File: src/rtl/bf_pkg.sv
// Shared constants and types for the Bloom-filter bit-array controller.
package bf_pkg;
  localparam int BF_ADDR_W = 17;
  localparam int BF_RD_LAT = 2;
  localparam int BF_TAG_W  = 8;

  typedef logic [BF_ADDR_W-1:0] bf_addr_t;

  typedef enum logic [1:0] {
    IDLE,
    DRAIN,
    CLEAR
  } bf_ctrl_state_t;
endpackage

File: src/rtl/bf_bram_ctrl_if.sv
// Request/response and RAM-port bundle between the filter datapath, the controller and the BRAM.
interface bf_bram_ctrl_if
  import bf_pkg::*;
#(
  parameter int ADDR_W = BF_ADDR_W,
  parameter int TAG_W  = BF_TAG_W
);
  // A request transfers in the cycle where valid && ready; valid may not wait on ready.
  // rsp_valid is a one-cycle pulse with no backpressure.
  logic              ins_valid;
  logic              ins_ready;
  logic [ADDR_W-1:0] ins_addr;
  logic              qry_valid;
  logic              qry_ready;
  logic [ADDR_W-1:0] qry_addr;
  logic [TAG_W-1:0]  qry_tag;
  logic              rsp_valid;
  logic              rsp_hit;
  logic [TAG_W-1:0]  rsp_tag;
  logic              clr_req;
  logic              clr_busy;
  logic              clr_done;
  logic [ADDR_W-1:0] address_a;
  logic              data_a;
  logic              wren_a;
  logic              q_a;
  logic [ADDR_W-1:0] address_b;
  logic              data_b;
  logic              wren_b;
  logic              q_b;

  // master: datapath plus RAM read data; slave: the controller.
  modport master (
    output ins_valid, ins_addr, qry_valid, qry_addr, qry_tag, clr_req, q_a, q_b,
    input  ins_ready, qry_ready, rsp_valid, rsp_hit, rsp_tag, clr_busy, clr_done,
           address_a, data_a, wren_a, address_b, data_b, wren_b
  );

  modport slave (
    input  ins_valid, ins_addr, qry_valid, qry_addr, qry_tag, clr_req, q_a, q_b,
    output ins_ready, qry_ready, rsp_valid, rsp_hit, rsp_tag, clr_busy, clr_done,
           address_a, data_a, wren_a, address_b, data_b, wren_b
  );
endinterface

File: src/rtl/bf_qry_pipe.sv
// Query side-band shift register matching the RAM read latency, with an all-empty flag.
module bf_qry_pipe #(
  parameter int RD_LAT = 2,
  parameter int TAG_W  = 8
) (
  input  logic             clock,
  input  logic             reset,
  input  logic             in_valid,
  input  logic [TAG_W-1:0] in_tag,
  input  logic             in_fwd,
  output logic             out_valid,
  output logic [TAG_W-1:0] out_tag,
  output logic             out_fwd,
  output logic             empty
);
  logic [RD_LAT-1:0] v;
  logic [RD_LAT-1:0] f;
  logic [TAG_W-1:0]  t [RD_LAT];

  always_ff @(posedge clock or posedge reset) begin
    if (reset) begin
      v <= '0;
      f <= '0;
      for (int i = 0; i < RD_LAT; i++) t[i] <= '0;
    end else begin
      v[0] <= in_valid;
      f[0] <= in_fwd;
      t[0] <= in_tag;
      for (int i = 1; i < RD_LAT; i++) begin
        v[i] <= v[i-1];
        f[i] <= f[i-1];
        t[i] <= t[i-1];
      end
    end
  end

  assign out_valid = v[RD_LAT-1];
  assign out_fwd   = f[RD_LAT-1];
  assign out_tag   = t[RD_LAT-1];
  assign empty     = ~|v;
endmodule

File: src/rtl/bf_bram_ctrl.sv
// Bloom-filter bit-array controller: port A sets bits, port B answers queries,
// and a DRAIN/CLEAR sweep zeroes two bits per cycle using both ports.
module bf_bram_ctrl
  import bf_pkg::*;
#(
  parameter int ADDR_W = BF_ADDR_W,
  parameter int RD_LAT = BF_RD_LAT,
  parameter int TAG_W  = BF_TAG_W
) (
  input  logic           clock,
  input  logic           reset,
  bf_bram_ctrl_if.slave  bus,
  output bf_ctrl_state_t dbg_state
);
  bf_ctrl_state_t    state;
  logic [ADDR_W-2:0] cnt;
  logic              clr_busy_r;
  logic              clr_done_r;
  logic              idle_open;
  logic              ins_fire;
  logic              qry_fire;
  logic              fwd;
  logic              p_valid;
  logic              p_fwd;
  logic [TAG_W-1:0]  p_tag;
  logic              p_empty;
  logic              unused_q_a;

  assign unused_q_a = bus.q_a;

  // Reset is folded in so every combinational output reads 0 while reset is held.
  assign idle_open = (state == IDLE) && !bus.clr_req && !reset;
  assign ins_fire  = idle_open && bus.ins_valid;
  assign qry_fire  = idle_open && bus.qry_valid;
  // The RAM returns old data on a same-cycle mixed-port collision, so flag it.
  assign fwd       = ins_fire && qry_fire && (bus.ins_addr == bus.qry_addr);

  bf_qry_pipe #(.RD_LAT(RD_LAT), .TAG_W(TAG_W)) u_qry_pipe (
    .clock    (clock),
    .reset    (reset),
    .in_valid (qry_fire),
    .in_tag   (bus.qry_tag),
    .in_fwd   (fwd),
    .out_valid(p_valid),
    .out_tag  (p_tag),
    .out_fwd  (p_fwd),
    .empty    (p_empty)
  );

  always_comb begin
    bus.ins_ready = idle_open;
    bus.qry_ready = idle_open;
    bus.address_a = '0;
    bus.data_a    = 1'b0;
    bus.wren_a    = 1'b0;
    bus.address_b = '0;
    bus.data_b    = 1'b0;
    bus.wren_b    = 1'b0;
    if (ins_fire) begin
      bus.address_a = bus.ins_addr;
      bus.data_a    = 1'b1;
      bus.wren_a    = 1'b1;
    end
    if (qry_fire) begin
      bus.address_b = bus.qry_addr;
    end
    if (state == CLEAR && !reset) begin
      bus.address_a = {cnt, 1'b0};
      bus.address_b = {cnt, 1'b1};
      bus.wren_a    = 1'b1;
      bus.wren_b    = 1'b1;
    end
  end

  assign bus.rsp_valid = p_valid;
  assign bus.rsp_hit   = p_valid & (bus.q_b | p_fwd);
  assign bus.rsp_tag   = p_valid ? p_tag : '0;
  assign bus.clr_busy  = clr_busy_r;
  assign bus.clr_done  = clr_done_r;
  assign dbg_state     = state;

  always_ff @(posedge clock or posedge reset) begin
    if (reset) begin
      state      <= IDLE;
      cnt        <= '0;
      clr_busy_r <= 1'b0;
      clr_done_r <= 1'b0;
    end else begin
      clr_done_r <= 1'b0;
      case (state)
        IDLE: begin
          if (bus.clr_req) begin
            state      <= DRAIN;
            clr_busy_r <= 1'b1;
          end
        end
        DRAIN: begin
          if (p_empty) begin
            state <= CLEAR;
            cnt   <= '0;
          end
        end
        CLEAR: begin
          cnt <= cnt + 1'b1;
          if (&cnt) begin
            state      <= IDLE;
            clr_busy_r <= 1'b0;
            clr_done_r <= 1'b1;
          end
        end
        default: state <= IDLE;
      endcase
    end
  end
endmodule

File: src/flat_wrapper.sv
// flat-port wrapper written by rule: the top's interface ports become plain ports
module bf_bram_ctrl_flat import bf_pkg::*;
#(
  parameter int ADDR_W = BF_ADDR_W,
  parameter int RD_LAT = BF_RD_LAT,
  parameter int TAG_W  = BF_TAG_W
)
  (clock, reset, dbg_state, bus_ins_valid, bus_ins_addr, bus_qry_valid, bus_qry_addr, bus_qry_tag, bus_clr_req, bus_q_a, bus_q_b, bus_ins_ready, bus_qry_ready, bus_rsp_valid, bus_rsp_hit, bus_rsp_tag, bus_clr_busy, bus_clr_done, bus_address_a, bus_data_a, bus_wren_a, bus_address_b, bus_data_b, bus_wren_b);
  bf_bram_ctrl_if #(.ADDR_W(ADDR_W), .TAG_W(TAG_W)) bus_i ();
  input  logic clock;
  input  logic reset;
  output bf_ctrl_state_t dbg_state;
  input wire logic [$bits(bus_i.ins_valid)-1:0] bus_ins_valid;
  input wire logic [$bits(bus_i.ins_addr)-1:0] bus_ins_addr;
  input wire logic [$bits(bus_i.qry_valid)-1:0] bus_qry_valid;
  input wire logic [$bits(bus_i.qry_addr)-1:0] bus_qry_addr;
  input wire logic [$bits(bus_i.qry_tag)-1:0] bus_qry_tag;
  input wire logic [$bits(bus_i.clr_req)-1:0] bus_clr_req;
  input wire logic [$bits(bus_i.q_a)-1:0] bus_q_a;
  input wire logic [$bits(bus_i.q_b)-1:0] bus_q_b;
  output wire logic [$bits(bus_i.ins_ready)-1:0] bus_ins_ready;
  output wire logic [$bits(bus_i.qry_ready)-1:0] bus_qry_ready;
  output wire logic [$bits(bus_i.rsp_valid)-1:0] bus_rsp_valid;
  output wire logic [$bits(bus_i.rsp_hit)-1:0] bus_rsp_hit;
  output wire logic [$bits(bus_i.rsp_tag)-1:0] bus_rsp_tag;
  output wire logic [$bits(bus_i.clr_busy)-1:0] bus_clr_busy;
  output wire logic [$bits(bus_i.clr_done)-1:0] bus_clr_done;
  output wire logic [$bits(bus_i.address_a)-1:0] bus_address_a;
  output wire logic [$bits(bus_i.data_a)-1:0] bus_data_a;
  output wire logic [$bits(bus_i.wren_a)-1:0] bus_wren_a;
  output wire logic [$bits(bus_i.address_b)-1:0] bus_address_b;
  output wire logic [$bits(bus_i.data_b)-1:0] bus_data_b;
  output wire logic [$bits(bus_i.wren_b)-1:0] bus_wren_b;
  assign bus_i.ins_valid = bus_ins_valid;
  assign bus_i.ins_addr = bus_ins_addr;
  assign bus_i.qry_valid = bus_qry_valid;
  assign bus_i.qry_addr = bus_qry_addr;
  assign bus_i.qry_tag = bus_qry_tag;
  assign bus_i.clr_req = bus_clr_req;
  assign bus_i.q_a = bus_q_a;
  assign bus_i.q_b = bus_q_b;
  assign bus_ins_ready = bus_i.ins_ready;
  assign bus_qry_ready = bus_i.qry_ready;
  assign bus_rsp_valid = bus_i.rsp_valid;
  assign bus_rsp_hit = bus_i.rsp_hit;
  assign bus_rsp_tag = bus_i.rsp_tag;
  assign bus_clr_busy = bus_i.clr_busy;
  assign bus_clr_done = bus_i.clr_done;
  assign bus_address_a = bus_i.address_a;
  assign bus_data_a = bus_i.data_a;
  assign bus_wren_a = bus_i.wren_a;
  assign bus_address_b = bus_i.address_b;
  assign bus_data_b = bus_i.data_b;
  assign bus_wren_b = bus_i.wren_b;
  bf_bram_ctrl #(.ADDR_W(ADDR_W), .RD_LAT(RD_LAT), .TAG_W(TAG_W)) u_core (.clock(clock), .reset(reset), .bus(bus_i), .dbg_state(dbg_state));
endmodule
File: config.mk
export PLATFORM = asap7
export DESIGN_NAME = bf_bram_ctrl_flat
export DESIGN_NICKNAME = d
export VERILOG_FILES = /design/src/rtl/bf_pkg.sv /design/src/rtl/bf_bram_ctrl_if.sv /design/src/rtl/bf_qry_pipe.sv /design/src/rtl/bf_bram_ctrl.sv /design/src/flat_wrapper.sv
export SDC_FILE = /design/constraint.sdc
export NUM_CORES = 1
export LEC_CHECK = 0
export CORE_ASPECT_RATIO = 1.75
export CORE_MARGIN = 1
export CORE_UTILIZATION = 36
export CORNER = BC
export CTS_CLUSTER_DIAMETER = 5
export DETAILED_ROUTE_END_ITERATION = 8
export DONT_BUFFER_PORTS = 1
export GPL_TIMING_DRIVEN = 0
export HOLD_SLACK_MARGIN = 12.0
export PLACE_DENSITY_LB_ADDON = 0.05
export SLEW_MARGIN = 20
export SYNTH_ARGS = -nofsm -noshare
export SYNTH_HDL_FRONTEND = slang
export SYNTH_HIERARCHICAL = 1
export SYNTH_MINIMUM_KEEP_SIZE = 0
export SYNTH_SLANG_ARGS = --single-unit
export TNS_END_PERCENT = 50
File: constraint.sdc
# times in ps, capacitances in fF
create_clock -name clock -period 165 [get_ports clock]
set_input_delay 8.25 -clock clock [delete_from_list [all_inputs] [get_ports clock]]
set_output_delay 8.25 -clock clock [all_outputs]
set_load 1 [all_outputs]
File: asap7_excerpts/config.mk
# Some lines of asap7/config.mk
# The design's config.mk overrides what is set with ?=.
export DONT_USE_CELLS          = *x1p*_ASAP7* *xp*_ASAP7*
export DONT_USE_CELLS          += SDF* ICG*
export PLACE_DENSITY ?= 0.60
export MIN_ROUTING_LAYER       ?= M2
export MIN_CLK_ROUTING_LAYER   ?= M4
export MAX_ROUTING_LAYER       ?= M7
File: asap7_excerpts/tech.lef
# Some lines of asap7/lef/asap7_tech_1x_201209.lef
LAYER M1
  TYPE ROUTING ;
  DIRECTION VERTICAL ;
  PITCH 0.036 ;
  WIDTH 0.018 ;
END M1
LAYER M2
  TYPE ROUTING ;
  DIRECTION HORIZONTAL ;
  WIDTH 0.018 ;
  PITCH 0.045 0.036 ;
END M2
LAYER M3
  TYPE ROUTING ;
  DIRECTION VERTICAL ;
  PITCH 0.036 ;
  WIDTH 0.018 ;
END M3
LAYER M4
  TYPE ROUTING ;
  DIRECTION HORIZONTAL ;
  PITCH 0.048 ;
  WIDTH 0.024 ;
END M4
LAYER M5
  TYPE ROUTING ;
  DIRECTION VERTICAL ;
  PITCH 0.048 ;
  WIDTH 0.024 ;
END M5
LAYER M6
  TYPE ROUTING ;
  DIRECTION HORIZONTAL ;
  PITCH 0.064 ;
  WIDTH 0.032 ;
END M6
LAYER M7
  TYPE ROUTING ;
  DIRECTION VERTICAL ;
  PITCH 0.064 ;
  WIDTH 0.032 ;
  TYPE ROUTING ;
  DIRECTION VERTICAL ;
END M7
# Some lines of asap7/lef/asap7sc7p5t_28_R_1x_220121a.lef
SITE asap7sc7p5t
  CLASS CORE ;
  SIZE 0.054 BY 0.270 ;
END asap7sc7p5t
File: asap7_excerpts/setRC.tcl
# Some lines of asap7/setRC.tcl
# Resistance in kohm and capacitance in fF, per um of wire. Final timing uses extracted values instead.
set_layer_rc -layer M2 -resistance 4.62311E-02 -capacitance 1.84542E-01
set_layer_rc -layer M3 -resistance 3.63251E-02 -capacitance 1.53955E-01
set_layer_rc -layer M4 -resistance 2.03083E-02 -capacitance 1.89434E-01
set_layer_rc -layer M5 -resistance 1.93005E-02 -capacitance 1.71593E-01
set_layer_rc -layer M6 -resistance 1.18619E-02 -capacitance 1.76146E-01
set_layer_rc -layer M7 -resistance 1.25311E-02 -capacitance 1.47030E-01
set_wire_rc -signal -resistance 3.23151E-02 -capacitance 1.73323E-01
set_wire_rc -clock -resistance 5.13971E-02 -capacitance 1.44549E-01
File: asap7_excerpts/cells.lib
/* An excerpt, not the whole library; the values are those that the flow read. Cells: for some kinds
   of gate, the type with the most instances after synthesis (run 1). Some cells of the worst setup
   path after layout (run 1) are included. Delay tables are given for some arcs of that path. Units
   and nominal conditions, the same in each file, are given once. Other cells, attributes and tables
   are omitted. */
/* asap7/lib/NLDM/asap7sc7p5t_AO_RVT_FF_nldm_211120.lib.gz */
library (asap7sc7p5t_AO_RVT_FF_nldm_211120) {
  delay_model : table_lookup;
  capacitive_load_unit (1,ff);
  leakage_power_unit : "1pW";
  time_unit : "1ps";
  voltage_unit : "1V";
  input_threshold_pct_fall : 50;
  input_threshold_pct_rise : 50;
  nom_temperature : 0;
  nom_voltage : 0.77;
  output_threshold_pct_fall : 50;
  output_threshold_pct_rise : 50;
  slew_lower_threshold_pct_fall : 10;
  slew_lower_threshold_pct_rise : 10;
  slew_upper_threshold_pct_fall : 90;
  slew_upper_threshold_pct_rise : 90;
  operating_conditions (PVT_0P77V_0C) {
    process : 1;
    temperature : 0;
    voltage : 0.77;
  }
  cell (AO32x1_ASAP7_75t_R) {
    area : 0.11664;
    leakage_power () {
      value : 81.0493;
    }
    pin (Y) {
      direction : output;
      function : "(A1 * A2 * A3) + (B1 * B2)";
    }
    pin (A1) {
      direction : input;
      capacitance : 0.555933;
      rise_capacitance : 0.551033;
      fall_capacitance : 0.555933;
    }
    pin (A2) {
      direction : input;
      capacitance : 0.469737;
      rise_capacitance : 0.469737;
      fall_capacitance : 0.466388;
    }
    pin (A3) {
      direction : input;
      capacitance : 0.517448;
      rise_capacitance : 0.517448;
      fall_capacitance : 0.513832;
    }
    pin (B1) {
      direction : input;
      capacitance : 0.485909;
      rise_capacitance : 0.485159;
      fall_capacitance : 0.485909;
    }
    pin (B2) {
      direction : input;
      capacitance : 0.443089;
      rise_capacitance : 0.443089;
      fall_capacitance : 0.437955;
    }
  }
}
/* asap7/lib/NLDM/asap7sc7p5t_INVBUF_RVT_FF_nldm_220122.lib.gz */
library (asap7sc7p5t_INVBUF_RVT_FF_nldm_211120) {
  lu_table_template (delay_template_7x7_x1) {
    variable_1 : input_net_transition;
    variable_2 : total_output_net_capacitance;
  }
  cell (BUFx2_ASAP7_75t_R) {
    area : 0.0729;
    leakage_power () {
      value : 86.9786;
    }
    pin (Y) {
      direction : output;
      function : "A";
    }
    pin (A) {
      direction : input;
      capacitance : 0.577042;
      rise_capacitance : 0.577042;
      fall_capacitance : 0.576706;
    }
  }
  cell (BUFx6f_ASAP7_75t_R) {
    area : 0.1458;
    pin (Y) {
      direction : output;
      function : "A";
      timing () {
        related_pin : "A";
        timing_sense : positive_unate;
        timing_type : combinational;
        cell_rise (delay_template_7x7_x1) {
          index_1 ("5, 10, 20, 40, 80, 160, 320");
          index_2 ("2.88, 5.76, 11.52, 23.04, 46.08, 92.16, 184.32");
          values ( \
            "11.1796, 12.8783, 15.8158, 21.211, 31.6714, 52.4367, 93.878", \
            "12.7552, 14.4453, 17.3573, 22.7503, 33.1754, 54.0266, 95.4381", \
            "15.2904, 17.0001, 19.9247, 25.3504, 35.7968, 56.5456, 97.9057", \
            "18.7636, 20.5212, 23.5191, 28.9429, 39.4394, 60.216, 101.649", \
            "23.2679, 25.1298, 28.2278, 33.6601, 44.03, 64.9119, 106.453", \
            "28.7549, 30.8306, 34.1025, 39.6278, 50.11, 70.8639, 112.367", \
            "34.8474, 37.2272, 40.9109, 46.8083, 57.3144, 77.7961, 119.399" \
          );
        }
      }
    }
    pin (A) {
      direction : input;
      capacitance : 1.33316;
      rise_capacitance : 1.33316;
      fall_capacitance : 1.32962;
    }
  }
  cell (INVx1_ASAP7_75t_R) {
    area : 0.04374;
    leakage_power () {
      value : 32.6162;
    }
    pin (Y) {
      direction : output;
      function : "!A";
    }
    pin (A) {
      direction : input;
      capacitance : 0.683716;
      rise_capacitance : 0.683678;
      fall_capacitance : 0.683716;
    }
  }
}
/* asap7/lib/NLDM/asap7sc7p5t_SEQ_RVT_FF_nldm_220123.lib */
library (asap7sc7p5t_SEQ_RVT_FF_nldm_220123) {
  lu_table_template (delay_template_7x7) {
    variable_1 : input_net_transition;
    variable_2 : total_output_net_capacitance;
  }
  cell (DFFASRHQNx1_ASAP7_75t_R) {
    area : 0.37908;
    leakage_power () {
      value : 190.671;
    }
    pin (QN) {
      direction : output;
      function : "IQN";
      timing () {
        related_pin : "CLK";
        timing_sense : non_unate;
        timing_type : rising_edge;
        cell_rise (delay_template_7x7) {
          index_1 ("5, 10, 20, 40, 80, 160, 320");
          index_2 ("0.72, 1.44, 2.88, 5.76, 11.52, 23.04, 46.08");
          values ( \
            "36.9439, 40.4758, 46.3054, 55.9834, 72.4464, 103.23, 163.707", \
            "38.459, 42.001, 47.8334, 57.5094, 74.0094, 104.727, 165.441", \
            "41.1668, 44.7092, 50.5411, 60.2201, 76.7139, 107.432, 168.159", \
            "45.1073, 48.6359, 54.4694, 64.1477, 80.6348, 111.372, 172.001", \
            "50.24, 53.786, 59.6159, 69.2883, 85.7843, 116.456, 177.253", \
            "56.9003, 60.432, 66.263, 75.9417, 92.3965, 123.158, 183.723", \
            "64.9872, 68.507, 74.3301, 83.9773, 100.474, 131.281, 191.669" \
          );
        }
      }
    }
    pin (CLK) {
      direction : input;
      capacitance : 0.503152;
      rise_capacitance : 0.503152;
      fall_capacitance : 0.502958;
    }
    pin (D) {
      direction : input;
      capacitance : 0.623429;
      rise_capacitance : 0.623429;
      fall_capacitance : 0.620511;
    }
    pin (RESETN) {
      direction : input;
      capacitance : 0.802909;
      rise_capacitance : 0.802909;
      fall_capacitance : 0.800303;
    }
    pin (SETN) {
      direction : input;
      capacitance : 1.16446;
      rise_capacitance : 1.16211;
      fall_capacitance : 1.16446;
    }
    ff (IQN,IQNN) {
      clear : "!SETN";
      clocked_on : "CLK";
      next_state : "!D";
      preset : "!RESETN";
    }
  }
}
# Word level (Yosys, flattened, before mapping)
# Cells that the tools add are included.
[totals]
output_inout_bits = 54
reg_bits = 40
wordCells = 53
inputBits = 49
[op_classes]
mux = 19
n_eq_ne = 6
add_sub_neg = 1
n_reduce_logical = 17
bitwise_logic = 2
[ops]
columns = ["cell", "n"]
rows = [
  ["two-way mux 17 bit", 4],
  ["one-hot mux 16 bit (2 select lines)", 1],
  ["== test 17 bit", 1],
  ["adder 16 x 1 -> 16 bit, second input constant", 1],
  ["two-way mux 16 bit", 1],
  ["AND reduction 16 bit", 1],
  ["two-way mux 8 bit", 1],
  ["logical AND 1 bit", 7],
  ["two-way mux 1 bit", 7],
  ["two-way mux 2 bit", 3],
  ["!= test 2 bit, second input constant", 3],
  ["one-hot mux 2 bit (3 select lines)", 1],
  ["AND reduction 3 bit", 2],
  ["nonzero test 2 bit", 2],
  ["== test 2 x 1 -> 1 bit, second input constant", 1],
  ["== test 2 bit, second input constant", 1],
  ["zero test 1 bit", 2],
  ["zero test 2 bit", 1],
  ["one-hot mux 1 bit (2 select lines)", 1],
  ["AND reduction 2 bit", 1],
  ["OR reduction 2 bit", 1],
  ["bitwise AND 1 bit", 1],
  ["bitwise OR 1 bit", 1],
]

# Logic depth before layout (Yosys ltp)
# Gate-level depths: netlist (run 1).
[depth]
depth_word = 6
ltp_mapped = 6
mapped_depth_nobuf = 5

# By module
# Netlist (run 1), hierarchy kept.
[by_module_without_submodules]
columns = ["mod", "cells_each", "seq_area_each_um2", "area_per_inst_um2", "n_inst"]
rows = [
  ["bf_bram_ctrl", 206, 7.582, 25.121, 1],
  ["bf_qry_pipe", 51, 7.582, 9.273, 1],
]

# Worst setup path before layout (run 1)
# No wires, ideal clock.
[synth_timing]
path_kind = "flip-flop to flip-flop"
start = "register u_core.cnt[6]"
end = "register u_core.cnt[10]"
path_buffers = 1
setup_time_ps = 14.6
t_required_ps = 150.4
path_slack_ps = -20.6
arrival_ps = 171.0
path_stages_with_launch = 6
period_less_slack_ps = 185.6
cell_sequence = "DFFASRHQNx1 -> OR4x1 -> OR5x1 -> BUFx6f -> XNOR2x2 -> AND2x2"
[synth_between]
elab_chain_cells = 2
[synth_lines]
columns = ["element", "line", "rtl"]
rows = [
  ["start: declaration", "bf_bram_ctrl.sv:16", "logic [ADDR_W-2:0] cnt;"],
  ["start signal: assignment", "bf_bram_ctrl.sv:104", "cnt <= cnt + 1'b1;"],
  ["adder 16 x 1 -> 16 bit", "bf_bram_ctrl.sv:104", ""],
  ["one-hot mux 16 bit (2 select lines)", "bf_bram_ctrl.sv:90", "case (state)"],
]
# Every way passes these cells.
# A chain may end at the register's enable or synchronous reset.

# Worst setup path after layout (run 1)
[layout_timing]
start = "register u_core.state[0], in the netlist u_core/dbg_state[0]"
end = "output port bus_address_a[7]"
[layout_between]
elab_chain_cells = 6
word_cells_on_any_way = 8
cone_classes = "eq/ne (1); mux (2); reduce/logical (5)"
[layout_lines]
columns = ["element", "line", "rtl"]
rows = [
  ["start: declaration", "bf_bram_ctrl.sv:15", "bf_ctrl_state_t state;"],
  ["start signal: assignment", "bf_bram_ctrl.sv:84", "state <= IDLE;"],
  ["start signal: assignment", "bf_bram_ctrl.sv:93", "state <= DRAIN;"],
  ["start signal: assignment", "bf_bram_ctrl.sv:99", "state <= CLEAR;"],
  ["zero test 2 bit", "bf_bram_ctrl.sv:32", "assign idle_open = (state == IDLE) && !bus.clr_req && !reset;"],
  ["logical AND 1 bit (2 in a row)", "bf_bram_ctrl.sv:32", ""],
  ["via bus_ins_ready", "flat_wrapper.sv:21", "output wire logic [$bits(bus_i.ins_ready)-1:0] bus_ins_ready;"],
  ["logical AND 1 bit", "bf_bram_ctrl.sv:33", "assign ins_fire = idle_open && bus.ins_valid;"],
  ["two-way mux 17 bit", "bf_bram_ctrl.sv:59", "if (ins_fire) begin"],
  ["two-way mux 17 bit", "bf_bram_ctrl.sv:67", "if (state == CLEAR && !reset) begin"],
  ["end: declaration", "flat_wrapper.sv:28", "output wire logic [$bits(bus_i.address_a)-1:0] bus_address_a;"],
]
# The timed path passes the listed nets, and every way through them passes these cells.

# Cells and area after synthesis (run 1), for the excerpt's cell types
[synth_cells_by_type]
columns = ["cell", "n", "total_area_um2"]
rows = [
  ["INVx1", 50, 2.187],
  ["DFFASRHQNx1", 40, 15.163],
  ["AO32x1", 23, 2.683],
  ["BUFx2", 20, 1.458],
  ["BUFx6f", 1, 0.146],
  ["other types (26)", 123, 12.758],
  ["total", 257, 34.394],
]

# Cell delays on the worst setup path of the routed design (run 1)
# Loads are pin plus wire capacitance. Wire resistance can move a delay away from a plain table lookup.
[layout_launch]
path_kind = "flip-flop to output port"
launch_clock_arrival_ps = 42.3
[layout_path_arcs]
columns = ["cell", "arc", "edges", "input_wire_delay_ps", "in_slew_ps", "load_fF", "cell_delay_ps", "out_arrival_ps"]
rows = [
  ["DFFASRHQNx1", "CLK->QN", "rise->rise", 0.0, 18.6, 1.44, 44.3, 86.6],
  ["BUFx6f", "A->Y", "rise->rise", 0.1, 18.3, 4.86, 15.8, 102.5],
  ["AND4x1", "B->Y", "rise->rise", 0.6, 9.0, 1.50, 24.1, 127.2],
  ["BUFx6f", "A->Y", "rise->rise", 0.1, 15.2, 7.91, 16.3, 143.7],
  ["BUFx6f", "A->Y", "rise->rise", 1.2, 12.7, 9.03, 15.7, 160.7],
  ["AO32x1", "A3->Y", "rise->rise", 2.8, 15.9, 1.30, 20.6, 184.0],
]
[layout_path_end]
arrival_ps = 184.2
t_required_ps = 156.8
path_slack_ps = -27.4

==> run summary, run 1 <==
# DRC -> 0
Max FO, Critical Path -> 11
Worst Skew -> 2.50 ps
Pre-CTS setup slack -> -33.4 ps
Post-synthesis sequential area ratio -> 44.1%
Clk pin slew, worst setup/hold paths -> 19 ps
Pwr dens -> 22900 nW/um^2
Fin cells -> 498
Bufs on Longest Clock Path -> 2
Pin count of the biggest net entering global routing -> 21
WP data required -> 157 ps
Remaining antenna violation count -> 0
WL/cell -> 1.94 microns
Vias in the first global route -> 2980
Die ar. -> 140 sq um
Worst setup EP type -> primary output
Unrepaired setup endpoints after global routing -> yes
CP max stage delay -> 44 ps
Mapped cell area -> 34.4 sq um
Final Worst Setup Slack -> -27.4 ps
Die width -> 9.39 microns
Initial Util -> 36.9%
CP max stage cell -> DFFASRHQNx1
Kind of critical path -> reg -> out
Setup crit start kind -> register
Drt first pass iters -> 4
Remaining Overflow, GRT -> 0
Final setup viols -> 49
M2 usage -> 13.1%
Fin. Hold Viols -> 0
Vias/cell -> 6.04
Max-Cap Viols -> 0
Placeable Area -> 93.2 sq um
Site Rows -> 47
Hold WS -> 13.3 ps
First-pass GRT wire length -> 1460 microns
Register bit total from synthesis -> 40
Ys async rst share -> 100%
1st-iter DRT viols -> 49
Most common cell after layout, fill and taps aside -> BUFx2
Worst skew pair latency -> 43 ps
P_leak -> 27.0 nW
Antenna Cells -> 0
Crit-path cells -> BUFx6f > AND4x1 > BUFx6f > BUFx6f > AO32x1
Status -> complete, but fails checks
Routed Wire Length -> 966 microns
Area grow syn2layout -> 41.1%
Die height -> 14.9 microns
Detailed Place HPWL -> 694 microns
I/O pin cnt -> 103
GRT M4 Usage -> 5.11%
Ys flop type -> DFFASRHQNx1
Failing checks -> setup timing
Placed cells -> 389
Global routing's busiest layer -> M3
Avg Cell Area, Syn -> 0.134 sq um
Minimum clock period -> 192 ps
Layout cell share with drive strength beyond 1 -> 47.0%
H-tree depth -> 2
Max-slew violation count -> 0
Slew HR -> 78.9%
WP buf/inv -> 3
TritonCTS clock tree -> done
Port Buf Inserts -> 0
Max IR drop VDD -> 5.01 mV
Gr usage total -> 8.52%
Min-Delay Path Class -> in -> reg
Final period utilization -> 117%
M3 usage -> 19.6%
DR vias -> 3007
Synth cell types -> 31
Slew @ Worst Pin -> 67.4 ps
Most frequent cells in the layout -> 96 x BUFx2, 50 x INVx1, 40 x DFFASRHQNx1, 40 x TIEHIx1, 23 x AO32x1
Clock root cell -> BUFx4
CP top delay family -> buffers and inverters
FMAX -> 5.20 GHz
Clock sinks -> 40
CTS Buf Count -> 5
Cells after Synth -> 257
Synth warn -> 34
Critical Path Most Common Cell -> BUFx6f
Worst Path Arrival -> 184 ps
Layout Nets -> 452
Final Wtd Congestion -> 0.576
[registers in the layout, summed over array words and instances, names as in the netlist]
signal	flops
u_core/bus.clr_done	1
u_core/cnt	16
u_core/dbg_state	2
u_core/u_qry_pipe/out_tag	8
u_core/u_qry_pipe/v	2
u_core/u_qry_pipe/f	2
u_core/u_qry_pipe/t	8
u_core/bus.clr_busy	1
[per-stage QoR]
stage          util, %  power [mW]  TNS, ps  area (sq um)
2_1_floorplan        -       0.626     -114          36.1
3_5_place_dp      41.6       0.676     -784          38.8
3_3_place_gp      41.6       0.678     -879          38.8
4_1_cts           51.3        1.10    -1046          47.9
6_report          52.1        1.11    -1024          48.5
5_1_grt           52.1        1.15    -1278          48.5
[where the power goes]
part	total [mW]	internal (mW)	switching [mW]
Combinational	0.505	0.256	0.249
Clock	0.293	0.159	0.134
Sequential	0.315	0.297	0.0176
Total	1.11	0.713	0.400
[synthesized netlist by cell type (2+ instances only)]
master / count / area, sq um
AND2x2: 19 / 1.66
AND3x1: 12 / 1.05
AND4x1: 4 / 0.408
AO21x1: 18 / 1.57
AO21x2: 2 / 0.204
AO32x1: 23 / 2.68
BUFx2: 20 / 1.46
DFFASRHQNx1: 40 / 15.2
INVx1: 50 / 2.19
INVx2: 2 / 0.117
NAND2x1: 3 / 0.262
NOR2x1: 4 / 0.350
OA211x2: 8 / 0.933
OA21x2: 3 / 0.306
OAI21x1: 4 / 0.467
OR2x2: 3 / 0.262
OR3x1: 6 / 0.525
OR4x1: 4 / 0.408
OR5x1: 4 / 0.467
TIEHIx1: 2 / 0.0875
XNOR2x2: 16 / 2.57
[worst paths after layout]
path | end | start | slack, ps | cells after the start
worst min register to register | u_core/u_qry_pipe/out_tag[3] | u_core/u_qry_pipe/t[11] | 31 | 1
worst max-delay path | bus_address_a[7] | u_core/dbg_state[0] | -27 | 5
worst min-delay path | u_core/u_qry_pipe/f[0] | bus_qry_addr[5] | 13 | 4
max in group asynchronous | u_core/cnt[7] | reset | 102 | 6
min in group asynchronous | u_core/cnt[4] | reset | 19 | 5
worst max register to register | u_core/cnt[10] | u_core/cnt[1] | -24 | 5
[logic make-up (layout without fill, tap and decap cells)]
group	count (synthesis)	after routing	synth area share, %
AOI/OAI and AO/OA	61	61	19.2
xor gates and xnor gates	16	16	7.46
buffers and inverters	74	183	11.6
DFF	40	40	44.1
and+or+nand+nor	63	63	17.3
other	3	41	0.382
[per-layer routing]
layer  vias to the layer above  wire, microns
M2                        1607            270
M7                           -              0
M6                           0              0
M4                          45            136
M5                           0             42
M1                        1115              -
M3                         240            517
[timing repair]
action / in CTS / in global routing
hold buffers: 84 / 0
setup buffers: 10 / 6
hold endpoints to repair: 52 / 0
gates cloned: 1 / 0
gates resized for setup: 31 / 2
pin swaps: 17 / 13
setup endpoints to repair: 57 / 55
[area by class of cell]
| class | count | area [sq um] |
|---|---|---|
| Buffer | 22 | 2.25 |
| Inverter | 52 | 2.35 |
| Sequential cell | 40 | 15.2 |
| Fill cell | 531 | 44.7 |
| Timing Repair Buffer | 101 | 7.79 |
| Clock buffer | 7 | 0.977 |
| Tie cell | 41 | 1.79 |
| Multi-Input combinational cell | 140 | 15.4 |
| Clock inverter | 1 | 0.102 |
| Tap cell | 94 | 2.74 |
[tightest hold or removal path: cells and delay by family]
| family | cells | cell delay, ps |
|---|---|---|
| buffers and inverters | 2 | 24 |
| and+or+nand+nor | 1 | 16 |
| AOI/OAI and AO/OA | 1 | 21 |
(Power assumes the default switching activity.)
==> run 2, diff against run 1 <==
Settings changed: BUFFER_PORTS_ARGS set to -buffer_cell BUFx2_ASAP7_75t_R, DONT_BUFFER_PORTS 1 to unset.
==> run summary, run 2 (synthesis gave the netlist of run 1 again) <==
Status -> complete, but fails checks (unchanged)
Failing checks -> setup timing (unchanged)
Pwr dens -> 21600 nW/um^2 (was 22900 nW/um^2)
Initial Util -> 36.9% (unchanged)
Register area -> 15.2 sq um (unchanged)
WP data required -> 157 ps (about the same)
Clock sinks -> 40 (unchanged)
Clk pin slew, worst setup/hold paths -> 18 ps (was 19 ps)
Layout Nets -> 517 (was 452)
Slew HR -> 77.8% (was 78.9%)
Site Rows -> 47 (unchanged)
Max FO, Critical Path -> 10 (was 11)
Vias/cell -> 5.65 (was 6.04)
Final period utilization -> 124% (was 117%)
Most common cell after layout, fill and taps aside -> BUFx2 (unchanged)
Bufs on Longest Clock Path -> 2 (unchanged)
Die width -> 9.39 microns (unchanged)
Placed cells -> 489 (was 389)
CP max stage cell -> DFFASRHQNx1 (unchanged)
# DRC -> 0 (unchanged)
Minimum clock period -> 204 ps (was 192 ps)
Most frequent cells in the layout -> 146 x BUFx2, 49 x INVx1, 40 x DFFASRHQNx1, 40 x TIEHIx1, 30 x BUFx3 (was 96 x BUFx2, 50 x INVx1, 40 x DFFASRHQNx1, 40 x TIEHIx1, 23 x AO32x1)
Pin count of the biggest net entering global routing -> 21 (unchanged)
WL/cell -> 1.77 microns (was 1.94 microns)
I/O pin cnt -> 103 (unchanged)
Critical Path Most Common Cell -> BUFx6f (unchanged)
Final Wtd Congestion -> 0.574 (was 0.576)
M2 usage -> 15.1% (was 13.1%)
Fin cells -> 563 (was 498)
P_leak -> 30.5 nW (was 27.0 nW)
FMAX -> 4.91 GHz (was 5.20 GHz)
Max IR drop VDD -> 5.08 mV (was 5.01 mV)
Die ar. -> 140 sq um (unchanged)
Layout cell share with drive strength beyond 1 -> 54.6% (was 47.0%)
Global routing's busiest layer -> M3 (unchanged)
Antenna Cells -> 0 (unchanged)
H-tree depth -> 2 (unchanged)
Gr usage total -> 8.93% (was 8.52%)
Worst Skew -> 2.22 ps (was 2.50 ps)
GRT M4 Usage -> 4.02% (was 5.11%)
Fin. Hold Viols -> 0 (unchanged)
Crit-path cells -> BUFx6f > AND4x1 > BUFx6f > BUFx6f > AO32x1 > BUFx2 (was BUFx6f > AND4x1 > BUFx6f > BUFx6f > AO32x1)
Port Buf Inserts -> 100 (was 0)
Kind of critical path -> reg -> out (unchanged)
CP max stage delay -> 44 ps (about the same)
Min-Delay Path Class -> in -> async (was in -> reg)
Final setup viols -> 56 (was 49)
DR vias -> 3181 (was 3007)
Setup crit start kind -> register (unchanged)
Worst skew pair latency -> 42 ps (was 43 ps)
Max-Cap Viols -> 0 (unchanged)
Worst setup EP type -> primary output (unchanged)
Remaining antenna violation count -> 0 (unchanged)
CTS Buf Count -> 5 (unchanged)
Max reg flops -> 16 (unchanged)
Filler Cells Inserted -> 545 (was 531)
Multi-input gate area -> 15.4 sq um (unchanged)
Unrepaired setup endpoints after global routing -> yes (unchanged)
CP top delay family -> buffers and inverters (unchanged)
First-pass GRT wire length -> 1580 microns (was 1460 microns)
Largest Register -> u_core/cnt (unchanged)
Fin util -> 57.4% (was 52.1%)
M3 usage -> 20.6% (was 19.6%)
1st-iter DRT viols -> 53 (was 49)
Clock root cell -> BUFx4 (unchanged)
Area grow syn2layout -> 55.6% (was 41.1%)
Placeable Area -> 93.2 sq um (unchanged)
Worst Path Arrival -> 196 ps (was 184 ps)
WP buf/inv -> 4 (was 3)
Remaining Overflow, GRT -> 0 (unchanged)
Die height -> 14.9 microns (unchanged)
Max-slew violation count -> 0 (unchanged)
Drt first pass iters -> 3 (was 4)
Vias in the first global route -> 3305 (was 2980)
Routed Wire Length -> 997 microns (was 966 microns)
Detailed Place HPWL -> 774 microns (was 694 microns)
Slew @ Worst Pin -> 71.1 ps (was 67.4 ps)
TritonCTS clock tree -> done (unchanged)
Final Worst Setup Slack -> -38.8 ps (was -27.4 ps)
## run 2: repair_timing
item                                    in CTS  in global routing
pin swaps                                    9                 16
hold endpoints to repair                    52                  0
gates resized for setup                     29                 34
endpoints found under the setup margin      57                 66
hold buffers                                57                  0
setup buffers                                7                  1
gates cloned                                 1                  0
## run 2: metal layers
| layer | share of wire (%) | wire, microns | up-vias |
|---|---|---|---|
| M7 | 0 | 0 | - |
| M6 | 0 | 0 | 0 |
| M5 | 4.1 | 41 | 0 |
| M4 | 11 | 105 | 30 |
| M3 | 55 | 546 | 194 |
| M2 | 30 | 304 | 1712 |
| M1 | - | - | 1245 |
## run 2: through the flow
step	TNS [ps]	setup slack, ps	cell area (sq um)	power [mW]	hold WS, ps
floorplan	-114	-20.5	36.1	0.626	-1.72
CTS	-1611	-38.0	52.7	1.13	14.0
detailed placement	-1731	-44.6	46.1	0.763	9.38
global placement	-1802	-46.2	46.1	0.762	9.39
global route	-1915	-45.2	53.5	1.20	14.9
finish	-1604	-38.8	53.5	1.16	15.7
## run 2: layout make-up
type / count / area share (%)
Tap cell: 94 / 5.12
Timing Repair Buffer: 166 / 23.9
Tie cell: 41 / 3.35
Clock inverter: 1 / 0.136
Clock buffer: 7 / 1.53
Buffer: 22 / 4.50
Inverter: 52 / 4.39
Sequential cell: 40 / 28.3
Multi-Input combinational cell: 140 / 28.7
## run 2: path summary, 6_finish.rpt
path,startpoint,endpoint,slack [ps],cells past startpoint
worst max register to register,u_core/cnt[10],u_core/cnt[15],-32,4
worst max-delay path,u_core/dbg_state[1],bus_address_a[3],-39,6
max in group asynchronous,reset,u_core/u_qry_pipe/t[12],123,6
worst min-delay path,reset,u_core/cnt[2],16,4
worst min register to register,u_core/u_qry_pipe/f[0],u_core/u_qry_pipe/f[1],30,1
min in group clock,bus_ins_valid,u_core/u_qry_pipe/f[0],16,4
## run 2: worst min-delay path, stage by stage
cell	delay [ps]
BUFx2	11
BUFx2	13
INVx1	12
BUFx2	37
## run 2: power breakdown
part	internal [mW]	leakage (nW)	switching [mW]
registers	0.297	4.38	0.0247
logic	0.322	25.4	0.267
clock network	0.124	0.701	0.122
total	0.744	30.5	0.414
==> run 3, diff against run 2 <==
Settings changed: ABC_AREA set to 1.
==> run summary, run 3 <==
Flop-to-flop setup slack -> -17 ps (was -32 ps)
Final Wtd Congestion -> 0.567 (was 0.574)
Final setup viols -> 55 (was 56)
Reg-to-reg critical path endpoint -> u_core/cnt[5] (was u_core/cnt[15])
Post-synthesis sequential area ratio -> 39.4% (was 44.1%)
Most common cell after layout, fill and taps aside -> BUFx2 (unchanged)
Clk pwr share -> 19.8% (was 21.3%)
Ys flop type -> DFFASRHQNx1 (unchanged)
Power Total -> 1.27 mW (was 1.16 mW)
Sequential Power Share -> 25.3% (was 27.8%)
Remaining Overflow, GRT -> 0 (unchanged)
Max-Cap Viols -> 0 (unchanged)
CP max stage delay -> 51 ps (was 44 ps)
Worst flop-to-flop path startpoint -> u_core/dbg_state[0] (was u_core/cnt[10])
Placeable Area -> 105 sq um (was 93.2 sq um)
Final period utilization -> 127% (was 124%)
CP max stage cell -> DFFASRHQNx1 (unchanged)
Top cell type's share of synthesized area -> 39.4% (was 44.1%)
1st-iter DRT viols -> 51 (was 53)
NetSw -> 0.532 mW (was 0.414 mW)
Worst Path Arrival -> 201 ps (was 196 ps)
Detailed Place HPWL -> 835 microns (was 774 microns)
Slew @ Worst Pin -> 120 ps (was 71.1 ps)
Min-Delay Path Class -> in -> reg (was in -> async)
Synth cell types -> 32 (was 31)
Status -> complete, but fails checks (unchanged)
Minimum clock period -> 210 ps (was 204 ps)
DR vias -> 3454 (was 3181)
M3 usage -> 20.8% (was 20.6%)
Worst Skew -> 3.25 ps (was 2.22 ps)
Crit-path cells -> NAND2x1 > NOR2x1 > AND2x4 > BUFx6f > AO32x1 > BUFx3 (was BUFx6f > AND4x1 > BUFx6f > BUFx6f > AO32x1 > BUFx2)
H-tree depth -> 2 (unchanged)
First-pass GRT wire length -> 1670 microns (was 1580 microns)
Hold path start -> bus_ins_valid
Cells after Synth -> 299 (was 257)
DP Area -> 50.3 sq um (was 46.1 sq um)
Area grow syn2layout -> 49.3% (was 55.6%)
Pre-CTS setup slack -> -21.6 ps (was -44.6 ps)
Max FO, Critical Path -> 11 (was 10)
Cell with the most instances after synthesis -> INVx1 (unchanged)
Worst skew pair latency -> 43 ps (was 42 ps)
Initial Util -> 36.7% (was 36.9%)
Reg2reg path depth -> 9 (was 4)
Register bit total from synthesis -> 40 (unchanged)
Pwr dens -> 22100 nW/um^2 (was 21600 nW/um^2)
M2 usage -> 14.2% (was 15.1%)
# DRC -> 0 (unchanged)
WL/cell -> 1.71 microns (was 1.77 microns)
Clock sinks -> 40 (unchanged)
WHS Path Cells -> 6
Final Worst Setup Slack -> -44.5 ps (was -38.8 ps)
Ys async rst share -> 100% (unchanged)
Routed Wire Length -> 1040 microns (was 997 microns)
FMAX -> 4.77 GHz (was 4.91 GHz)
Gr usage total -> 8.53% (was 8.93%)
Most frequent cells in the layout -> 143 x BUFx2, 60 x INVx1, 40 x DFFASRHQNx1, 40 x TIEHIx1, 38 x BUFx3 (was 146 x BUFx2, 49 x INVx1, 40 x DFFASRHQNx1, 40 x TIEHIx1, 30 x BUFx3)
Mapped cell area -> 38.5 sq um (was 34.4 sq um)
Site Rows -> 50 (was 47)
Unrepaired setup endpoints after global routing -> yes (unchanged)
Remaining antenna violation count -> 0 (unchanged)
P_int -> 0.739 mW (was 0.744 mW)
Final Cell Area -> 57.4 sq um (was 53.5 sq um)
Setup crit start kind -> register (unchanged)
Fin. Hold Viols -> 0 (unchanged)
WP data required -> 157 ps (about the same)
Setup TNS -> -1665 ps (was -1604 ps)
Min-Delay Endpoint -> u_core/u_qry_pipe/f[0]
Failing checks -> setup timing (unchanged)
Clk pin slew, worst setup/hold paths -> 19 ps (was 18 ps)
Layout cell share with drive strength beyond 1 -> 48.1% (was 54.6%)
Antenna Cells -> 0 (unchanged)
Filler Cells Inserted -> 644 (was 545)
CP top delay family -> flip-flops (was buffers and inverters)
Vias in the first global route -> 3442 (was 3305)
TritonCTS clock tree -> done (unchanged)
Pin count of the biggest net entering global routing -> 21 (unchanged)
Vias/cell -> 5.65 (about the same)
Most area-hungry cell type in the Yosys netlist -> DFFASRHQNx1 (unchanged)
Sw Share -> 41.9% (was 35.8%)
Synth area leaders -> DFFASRHQNx1 39%, AO32x1 9.7%, INVx1 6.9% (was DFFASRHQNx1 44%, AO32x1 7.8%, XNOR2x2 7.5%)
Bufs on Longest Clock Path -> 2 (unchanged)
Drt first pass iters -> 3 (unchanged)
CTS Buf Count -> 5 (unchanged)
P_leak -> 30.6 nW (was 30.5 nW)
Top cells by count, synth -> 61 x INVx1, 40 x DFFASRHQNx1, 32 x AO32x1, 20 x NAND2x1, 20 x NOR2x1 (was 50 x INVx1, 40 x DFFASRHQNx1, 23 x AO32x1, 20 x BUFx2, 19 x AND2x2)
Global routing's busiest layer -> M3 (unchanged)
WP buf/inv -> 2 (was 4)
Max-slew violation count -> 0 (unchanged)
I/O pin cnt -> 103 (unchanged)
Largest Register -> u_core/cnt (unchanged)
Clock root cell -> BUFx4 (unchanged)
Comb power frac -> 55.0% (was 50.9%)
Layout Nets -> 559 (was 517)
Synth warn -> 34 (unchanged)
Max IR drop VDD -> 6.10 mV (was 5.08 mV)
Kind of critical path -> reg -> out (unchanged)
Avg Cell Area, Syn -> 0.129 sq um (was 0.134 sq um)
Worst setup EP type -> primary output (unchanged)
Die height -> 15.7 microns (was 14.9 microns)
GRT M4 Usage -> 3.14% (was 4.02%)
Worst Setup SP -> u_core/dbg_state[1] (unchanged)
Max reg flops -> 16 (unchanged)
Die width -> 9.81 microns (was 9.39 microns)
Port Buf Inserts -> 98 (was 100)
Slew HR -> 62.3% (was 77.8%)
Die ar. -> 154 sq um (was 140 sq um)
## run 3: repair_timing
action,CTS,global route
hold buffers,62,0
endpoints found under the setup margin,55,67
hold endpoints to repair,52,0
setup buffers,3,3
gates resized for setup,44,8
gates cloned,0,0
pin swaps,8,4
## run 3: final cells by class
cell class,instances,area [sq um],area share [%]
plain buffers,23,2.22,3.86
clock buffers,6,0.744,1.29
clock inverters,2,0.160,0.279
inverters,66,3.05,5.31
multi-input cells,167,18.7,32.6
flip-flops and latches,40,15.2,26.4
well taps,100,2.92,5.08
tie cells,41,1.79,3.12
repair buffers,166,12.6,22.0
## run 3: worst register-to-register path: stages (launching register included)
cell and delay (ps):
DFFASRHQNx1 47, BUFx3 21, INVx4 9, NOR2x2 12, INVx2 9, OA21x2 17, BUFx6f 16, INVx5 11
OA21x2 16, OAI21x1 9
## run 3: logic make-up after synthesis
family                 after synthesis  synth area share (%)
XOR/XNOR                             7                  2.92
AO/OA/AOI/OAI                       79                  23.9
other                                3                 0.341
flip-flops                          40                  39.4
buffers and inverters               89                  12.7
AND/OR/NAND/NOR                     81                  20.8
## run 3: how the worst max path moves through the flow
stage          slack [ps]                 to  cells past startpoint
2_1_floorplan           1     u_core/cnt[15]                      6
3_3_place_gp          -22   bus_address_b[9]                      6
3_5_place_dp          -22  bus_address_b[12]                      6
4_1_cts               -50  bus_address_a[15]                      6
5_1_grt               -52  bus_address_b[12]                      6
6_report              -45  bus_address_a[15]                      6
## run 3: stage by stage
step	hold WS [ps]	utilization (%)	cells
after detailed placement	9.38	47.9	535
after floorplan	-1.72	-	337
after global routing	18.1	54.7	611
after CTS	16.1	54.2	608
after global placement	9.45	47.9	535
final	16.2	54.7	611
## run 3: power by group through the flow
stage / Clock [mW] / Combinational [mW] / Sequential [mW]
detailed placement: 0 / 0.575 / 0.337
global placement: 0 / 0.576 / 0.338
floorplan: 0 / 0.432 / 0.334
finish: 0.251 / 0.699 / 0.321
CTS: 0.255 / 0.671 / 0.323
global route: 0.263 / 0.730 / 0.323
## run 3: per-layer routing
layer / wire length (microns) / up-vias
M3: 601 / 176
M7: 0 / -
M2: 317 / 1879
M6: 0 / 0
M4: 87 / 40
M5: 38 / 0
M1: - / 1359
